File: src/rtl/ctrl_pkg.sv
// +-----------------------------------------------------------------------------
// | ctrl_pkg : shared opcode, datapath-select, state and trap-cause encodings
// | Revision : 1.0
// +-----------------------------------------------------------------------------
`default_nettype none

package ctrl_pkg;

  typedef enum logic [6:0] {
    OPC_LOAD   = 7'b0000011,
    OPC_OP_IMM = 7'b0010011,
    OPC_AUIPC  = 7'b0010111,
    OPC_STORE  = 7'b0100011,
    OPC_OP     = 7'b0110011,
    OPC_LUI    = 7'b0110111,
    OPC_BRANCH = 7'b1100011,
    OPC_JALR   = 7'b1100111,
    OPC_JAL    = 7'b1101111,
    OPC_SYSTEM = 7'b1110011
  } opcode_e;

  localparam logic       ADDR_PC_OUT  = 1'b0;
  localparam logic       ADDR_ALU_OUT = 1'b1;

  localparam logic [1:0] REG_SRC_ALU  = 2'd1;
  localparam logic [1:0] REG_SRC_MEM  = 2'd2;
  localparam logic [1:0] REG_SRC_PC   = 2'd3;

  localparam logic [1:0] SRCA_RS1     = 2'd1;
  localparam logic [1:0] SRCA_CURR_PC = 2'd2;
  localparam logic [1:0] SRCA_OLD_PC  = 2'd3;

  localparam logic [1:0] SRCB_RS2     = 2'd1;
  localparam logic [1:0] SRCB_IMMED   = 2'd2;
  localparam logic [1:0] SRCB_FOUR    = 2'd3;

  localparam logic [1:0] ALU_ADD      = 2'd0;
  localparam logic [1:0] ALU_FUNCT    = 2'd1;
  localparam logic [1:0] ALU_BRANCH   = 2'd2;
  localparam logic [1:0] ALU_PASS_B   = 2'd3;

  typedef enum logic [2:0] {
    S_FETCH   = 3'd0,
    S_DECODE  = 3'd1,
    S_EXECUTE = 3'd2,
    S_MEM     = 3'd3,
    S_WB      = 3'd4,
    S_BR_TGT  = 3'd5,
    S_HALT    = 3'd6
  } state_e;

  typedef enum logic [2:0] {
    TRAP_NONE    = 3'd0,
    TRAP_ILLEGAL = 3'd1,
    TRAP_MEM_ERR = 3'd2,
    TRAP_TIMEOUT = 3'd3,
    TRAP_EXT_ERR = 3'd4,
    TRAP_SYSTEM  = 3'd5
  } trap_cause_e;

endpackage

`default_nettype wire

File: src/rtl/mc_wait_timer.sv
// +-----------------------------------------------------------------------------
// | mc_wait_timer : counts unacknowledged request cycles, flags memory timeout
// | Revision : 1.0
// +-----------------------------------------------------------------------------
`default_nettype none

module mc_wait_timer #(
  parameter int MEM_TIMEOUT = 16
) (
  input  logic clk,
  input  logic rst,
  input  logic clr_i,
  input  logic req_i,
  input  logic ack_i,
  output logic timeout_o
);

  localparam int CW = 16;
  localparam logic [CW-1:0] LIMIT = CW'(MEM_TIMEOUT - 1);

  logic [CW-1:0] cnt_q, cnt_d;

  always_comb begin
    cnt_d = cnt_q;
    if (clr_i || ack_i) begin
      cnt_d = '0;
    end else if (req_i && (cnt_q != '1)) begin
      cnt_d = cnt_q + CW'(1);
    end
  end

  // Fires in the MEM_TIMEOUT-th waiting cycle; an ack in that same cycle wins.
  assign timeout_o = req_i && !ack_i && (cnt_q >= LIMIT);

  always_ff @(posedge clk) begin
    if (rst) begin
      cnt_q <= '0;
    end else begin
      cnt_q <= cnt_d;
    end
  end

endmodule

`default_nettype wire

File: src/rtl/mc_control_unit.sv
// +-----------------------------------------------------------------------------
// | mc_control_unit : multicycle RV32I control FSM with traps and memory timeout
// | Optional performance counters enabled by defining CTRL_PERF_CNT_EN.
// | Revision : 1.0
// +-----------------------------------------------------------------------------
`default_nettype none

module mc_control_unit
  import ctrl_pkg::*;
#(
  parameter int MEM_TIMEOUT = 16,
  parameter int CNT_W       = 32
) (
  input  logic             clk,
  input  logic             rst,
  input  logic [6:0]       opcode,
  input  logic             branch_taken,
  input  logic             mem_ack,
  input  logic             mem_err,
  input  logic             error,
  output logic             mem_req,
  output logic             pcUpdate,
  output logic             irWrite,
  output logic             addrSrc,
  output logic             memWrite,
  output logic             memRead,
  output logic             regWrite,
  output logic [1:0]       regSrc,
  output logic [1:0]       aluSrcA,
  output logic [1:0]       aluSrcB,
  output logic [1:0]       aluCtrl,
  output logic             halted,
  output logic [2:0]       trap_cause,
  output logic [CNT_W-1:0] cycle_count,
  output logic [CNT_W-1:0] instret_count
);

  state_e      state_q, state_d;
  trap_cause_e trap_cause_q, trap_cause_d, halt_cause;
  logic        halted_q;
  logic        req_active;
  logic        timeout;
  logic        timer_clr;

  // Kept separate from mem_req so the timer path does not loop through the FSM block.
  assign req_active = (state_q == S_FETCH) || (state_q == S_MEM);
  assign timer_clr  = (state_d != state_q) && ((state_d == S_FETCH) || (state_d == S_MEM));

  mc_wait_timer #(
    .MEM_TIMEOUT(MEM_TIMEOUT)
  ) u_wait_timer (
    .clk      (clk),
    .rst      (rst),
    .clr_i    (timer_clr),
    .req_i    (req_active),
    .ack_i    (mem_ack && req_active),
    .timeout_o(timeout)
  );

  always_comb begin
    mem_req    = 1'b0;
    pcUpdate   = 1'b0;
    irWrite    = 1'b0;
    addrSrc    = ADDR_PC_OUT;
    memWrite   = 1'b0;
    memRead    = 1'b0;
    regWrite   = 1'b0;
    regSrc     = 2'd0;
    aluSrcA    = 2'd0;
    aluSrcB    = 2'd0;
    aluCtrl    = 2'd0;
    state_d    = state_q;
    halt_cause = TRAP_NONE;

    case (state_q)
      S_FETCH: begin
        mem_req = 1'b1;
        memRead = 1'b1;
        addrSrc = ADDR_PC_OUT;
        if (mem_ack) state_d = S_DECODE;
      end
      S_DECODE: begin
        irWrite  = 1'b1;
        pcUpdate = 1'b1;
        aluSrcA  = SRCA_CURR_PC;
        aluSrcB  = SRCB_FOUR;
        aluCtrl  = ALU_ADD;
        state_d  = S_EXECUTE;
      end
      S_EXECUTE: begin
        state_d = S_FETCH;
        case (opcode)
          OPC_LUI: begin
            aluSrcB  = SRCB_IMMED;
            aluCtrl  = ALU_PASS_B;
            regSrc   = REG_SRC_ALU;
            regWrite = 1'b1;
          end
          OPC_AUIPC: begin
            aluSrcA  = SRCA_OLD_PC;
            aluSrcB  = SRCB_IMMED;
            aluCtrl  = ALU_ADD;
            regSrc   = REG_SRC_ALU;
            regWrite = 1'b1;
          end
          OPC_JAL: begin
            aluSrcA  = SRCA_OLD_PC;
            aluSrcB  = SRCB_IMMED;
            aluCtrl  = ALU_ADD;
            regSrc   = REG_SRC_PC;
            pcUpdate = 1'b1;
            regWrite = 1'b1;
          end
          OPC_JALR: begin
            aluSrcA  = SRCA_RS1;
            aluSrcB  = SRCB_IMMED;
            aluCtrl  = ALU_ADD;
            regSrc   = REG_SRC_PC;
            pcUpdate = 1'b1;
            regWrite = 1'b1;
          end
          OPC_OP_IMM: begin
            aluSrcA  = SRCA_RS1;
            aluSrcB  = SRCB_IMMED;
            aluCtrl  = ALU_FUNCT;
            regSrc   = REG_SRC_ALU;
            regWrite = 1'b1;
          end
          OPC_OP: begin
            aluSrcA  = SRCA_RS1;
            aluSrcB  = SRCB_RS2;
            aluCtrl  = ALU_FUNCT;
            regSrc   = REG_SRC_ALU;
            regWrite = 1'b1;
          end
          OPC_LOAD, OPC_STORE: begin
            aluSrcA = SRCA_RS1;
            aluSrcB = SRCB_IMMED;
            aluCtrl = ALU_ADD;
            state_d = S_MEM;
          end
          OPC_BRANCH: begin
            aluSrcA = SRCA_RS1;
            aluSrcB = SRCB_RS2;
            aluCtrl = ALU_BRANCH;
            state_d = branch_taken ? S_BR_TGT : S_FETCH;
          end
          OPC_SYSTEM: begin
            state_d    = S_HALT;
            halt_cause = TRAP_SYSTEM;
          end
          default: begin
            state_d    = S_HALT;
            halt_cause = TRAP_ILLEGAL;
          end
        endcase
      end
      S_MEM: begin
        mem_req = 1'b1;
        addrSrc = ADDR_ALU_OUT;
        if (opcode == OPC_STORE) memWrite = 1'b1;
        else                     memRead  = 1'b1;
        if (mem_ack) state_d = (opcode == OPC_STORE) ? S_FETCH : S_WB;
      end
      S_WB: begin
        regSrc   = REG_SRC_MEM;
        regWrite = 1'b1;
        state_d  = S_FETCH;
      end
      S_BR_TGT: begin
        aluSrcA  = SRCA_OLD_PC;
        aluSrcB  = SRCB_IMMED;
        aluCtrl  = ALU_ADD;
        pcUpdate = 1'b1;
        state_d  = S_FETCH;
      end
      S_HALT:  state_d = S_HALT;
      default: state_d = S_HALT;
    endcase

    // Trap priority: external error, then bus error on a live request, then timeout.
    if (state_q != S_HALT) begin
      if (error) begin
        state_d    = S_HALT;
        halt_cause = TRAP_EXT_ERR;
      end else if (mem_err && req_active) begin
        state_d    = S_HALT;
        halt_cause = TRAP_MEM_ERR;
      end else if (timeout) begin
        state_d    = S_HALT;
        halt_cause = TRAP_TIMEOUT;
      end
    end
  end

  assign trap_cause_d = ((state_q != S_HALT) && (state_d == S_HALT)) ? halt_cause : trap_cause_q;

  always_ff @(posedge clk) begin
    if (rst) begin
      state_q      <= S_FETCH;
      trap_cause_q <= TRAP_NONE;
      halted_q     <= 1'b0;
    end else begin
      state_q      <= state_d;
      trap_cause_q <= trap_cause_d;
      halted_q     <= (state_d == S_HALT);
    end
  end

  assign halted     = halted_q;
  assign trap_cause = trap_cause_q;

`ifdef CTRL_PERF_CNT_EN
  logic [CNT_W-1:0] cycle_q, instret_q;
  logic             retire;

  assign retire = (state_d == S_FETCH) &&
                  ((state_q == S_EXECUTE) || (state_q == S_WB) ||
                   (state_q == S_BR_TGT)  || (state_q == S_MEM));

  always_ff @(posedge clk) begin
    if (rst) begin
      cycle_q   <= '0;
      instret_q <= '0;
    end else begin
      if (state_q != S_HALT) cycle_q   <= cycle_q + CNT_W'(1);
      if (retire)            instret_q <= instret_q + CNT_W'(1);
    end
  end

  assign cycle_count   = cycle_q;
  assign instret_count = instret_q;
`else
  assign cycle_count   = '0;
  assign instret_count = '0;
`endif

endmodule

`default_nettype wire

File: config.mk
export PLATFORM = asap7
export DESIGN_NAME = mc_control_unit
export DESIGN_NICKNAME = d
export VERILOG_FILES = /design/src/rtl/ctrl_pkg.sv /design/src/rtl/mc_wait_timer.sv /design/src/rtl/mc_control_unit.sv
export SDC_FILE = /design/constraint.sdc
export NUM_CORES = 1
export LEC_CHECK = 0
export ABC_AREA = 1
export ABC_CLOCK_PERIOD_IN_PS = 570
export BUFFER_PORTS_ARGS = -buffer_cell BUFx2_ASAP7_75t_R
export CORE_MARGIN = 1
export CORE_UTILIZATION = 50
export CORNER = BC
export CTS_BUF_LIST = BUFx4_ASAP7_75t_R
export DETAILED_ROUTE_END_ITERATION = 8
export GPL_ROUTABILITY_DRIVEN = 0
export PLACE_DENSITY = 0.8
export SYNTH_ARGS = -nofsm -noshare
export SYNTH_HDL_FRONTEND = slang
export SYNTH_SLANG_ARGS = --single-unit
File: constraint.sdc
# times in ps, capacitances in fF
create_clock -name clk -period 570 [get_ports clk]
set_clock_uncertainty 5 [all_clocks]
set_input_delay 28.5 -clock clk [delete_from_list [all_inputs] [get_ports clk]]
set_output_delay 28.5 -clock clk [all_outputs]
set_load 10 [all_outputs]
==> results.cfg <==
[clocking]
clk_pin_slew_ps = 18
cts_max_level = 1
postCtsResizedCells = 0
tritoncts = built
cts_buffer_depth = 2
root_buffer = BUFx4
numClockSinks = 23
clk_latency_ps = 40
numCtsBuffers = 3

[logic_synthesis]
synth.cell_area_um2 = 33.7
ys_top_cells_by_count = 66 x BUFx2, 39 x NOR2x1, 36 x INVx1
ys_seq_area_share_pct = 19.9
ys.flop_type = DFFHQNx1
synth.largest_area_cell = DFFHQNx1
syn_inst = 317
synth_area_leaders = DFFHQNx1 20%, BUFx2 14%, NOR2x1 10%, NAND2x1 7.5%, OAI21x1 6.2%
synthArstFlopShare_pct = 0
yosysMostFrequentCell = BUFx2
synth_seq_cells = 23
syn_avg_cell_area_um2 = 0.106
synth_top_area_share_pct = 19.9
yosys_warnings = 1
yosysUniqueCellTypes = 31

[sta]
fin_crit_ps = 354
slew_headroom_pct = 39.5
hold_viol_final = 0
rsz0062_at_grt = false
fmax_ghz = 2.83
fin_tns_setup_ps = 0
setup_viol = 0
fin_crit_sh_pct = 62.1
finalMaxSlewViolations = 0
holdWs_ps = 4.18
worst_pin_slew_ps = 194

[power]
leakage_nw = 19.7
cellInternalPower_mw = 0.0984
power.density_mw_per_mm2 = 5560
p_comb_share_pct = 47.4
p_total_mw = 0.196
vdd.ir_drop.worst_mv = 1.16
power.switching_mw = 0.0976
p_seq_share_pct = 34.7
switching_share_pct = 49.8
clock_power_share_pct = 17.9

[floorplanning]
pin_count = 96
core_area_um2 = 66.0
die_y_um = 10.2
std_cell_rows = 30
initial_core_util_pct = 51.0
die_w_um = 10.2
die_area_um2 = 104

[setup_path]
cp_data_required_time_ps = 600
arrival_ps = 384
worstSetupPathType = register to register
worstSetupStartpointType = register
crit_path_end_kind = register
cp_max_fo = 16

[placement]
port_buffers = 31
hpwl_um = 481

[routing]
drc_errors = 0
vias_per_cell = 5.52
wl_m4_um = 52
highest_layer = M5
wl_per_cell_um = 1.37
route.m3.wl_um = 253
routed_wl_um = 554
wl_m2_um = 196
vias = 2237
ant_nets = 0
drt_pass1_iterations = 3
drtIter0Drc = 39

[global_routing]
grt_pass1_vias = 2208
globalRouteTotalUtil_pct = 6.40
grt_pass1_wl_um = 888
grt_max_degree = 17
grt-ovfl-total = 0

[layout]
n_fill_cell = 399
area_growth_pct = 4.54
antenna_cells = 0
multiInputGateArea_um2 = 19.4
register_area_um2 = 6.71
fin_nets = 359
drive_gt1_share_pct = 21.7

[outcome]
status = finished, final reports clean

[run]
maxCapViolations = 0

[min_path]
min_path_type = primary input to register
-- sequential cells by signal (all words and copies together), names as in the netlist --
name	cells
state_q	3
u_wait_timer.cnt_q	16
halted	1
trap_cause	3
-- worst max-delay path: stages, from the launching register on --
cell and delay (ps):
DFFHQNx1 73, INVx8 11, NAND2x2 13, NOR2x1 31, INVx1 35, OAI21x1 21, NAND2x2 17, NOR2x1 10
OAI21x1 12, NOR2x1 9, OAI21x1 83, NOR2x1 20
-- timing repair --
item / 4_1_cts / 5_1_grt
setup buffers: 0 / 0
hold endpoints to repair: 3 / 0
hold buffers: 1 / 0
-- per-stage QoR --
stage / setup WS, ps / cell area [um^2] / instances / util, %
2_1_floorplan: 300 / 36.5 / 380 / -
3_3_place_gp: 221 / 34.8 / 400 / 52.6
3_5_place_dp: 216 / 34.8 / 400 / 52.6
4_1_cts: 217 / 35.2 / 405 / 53.4
5_1_grt: 202 / 35.2 / 405 / 53.4
6_report: 216 / 35.2 / 405 / 53.4
-- worst paths after layout --
| kind | startpoint | end | slack [ps] | depth (start not counted) |
|---|---|---|---|---|
| max | state_q[1] | u_wait_timer.cnt_q[0] | 216 | 11 |
| min | error | trap_cause[0] | 4 | 3 |
| max reg2reg | state_q[1] | u_wait_timer.cnt_q[0] | 216 | 11 |
| min reg2reg | trap_cause[1] | trap_cause[1] | 39 | 3 |
-- final cells by class --
type,count,area share (%)
multi-input combinational,184,55.2
sequential,23,19.0
timing repair buffer,32,6.62
clock buffer,4,1.16
tie,64,7.94
inverter,38,5.13
tap,60,4.96
-- routing by layer --
metal,GRT usage (%),vias up
M3,12.8,143
M4,2.08,64
M7,0,-
M2,13.2,1104
M6,0,0
M1,-,926
M5,3.17,0
-- power by group through the flow --
| stage | Clock [mW] | Sequential, mW | Combinational [mW] |
|---|---|---|---|
| global route | 0.0372 | 0.0681 | 0.0958 |
| global placement | 0 | 0.0702 | 0.0920 |
| CTS | 0.0356 | 0.0680 | 0.0927 |
| detailed placement | 0 | 0.0703 | 0.0925 |
| floorplan | 0 | 0.0677 | 0.100 |
| finish | 0.0351 | 0.0680 | 0.0929 |
-- placed cells by master, fill, tap and decap left out, types with 4 or more instances in the layout --
cell type / Yosys / routed
OA21x2: 4 / 4
OR2x2: 4 / 4
BUFx2: 66 / 32
AOI21x1: 11 / 11
AND3x1: 15 / 15
BUFx4: 0 / 4
OR4x1: 4 / 4
NAND2x1: 29 / 29
OAI21x1: 18 / 18
NOR2x1: 39 / 39
TIELOx1: 1 / 64
AO21x1: 18 / 18
INVx1: 36 / 36
NAND3x1: 6 / 6
DFFHQNx1: 23 / 23
XOR2x2: 6 / 6
AND2x2: 4 / 4
NOR2x2: 13 / 13
-- logic make-up after synthesis --
| family | synth area share [%] |
|---|---|
| AND/OR/NAND/NOR | 37.3 |
| buffers and inverters | 22.3 |
| AO/OA/AOI/OAI | 17.0 |
| flip-flops | 19.9 |
| XOR/XNOR | 3.33 |
| other | 0.130 |
No activity file was read; power rests on OpenSTA's default activity.
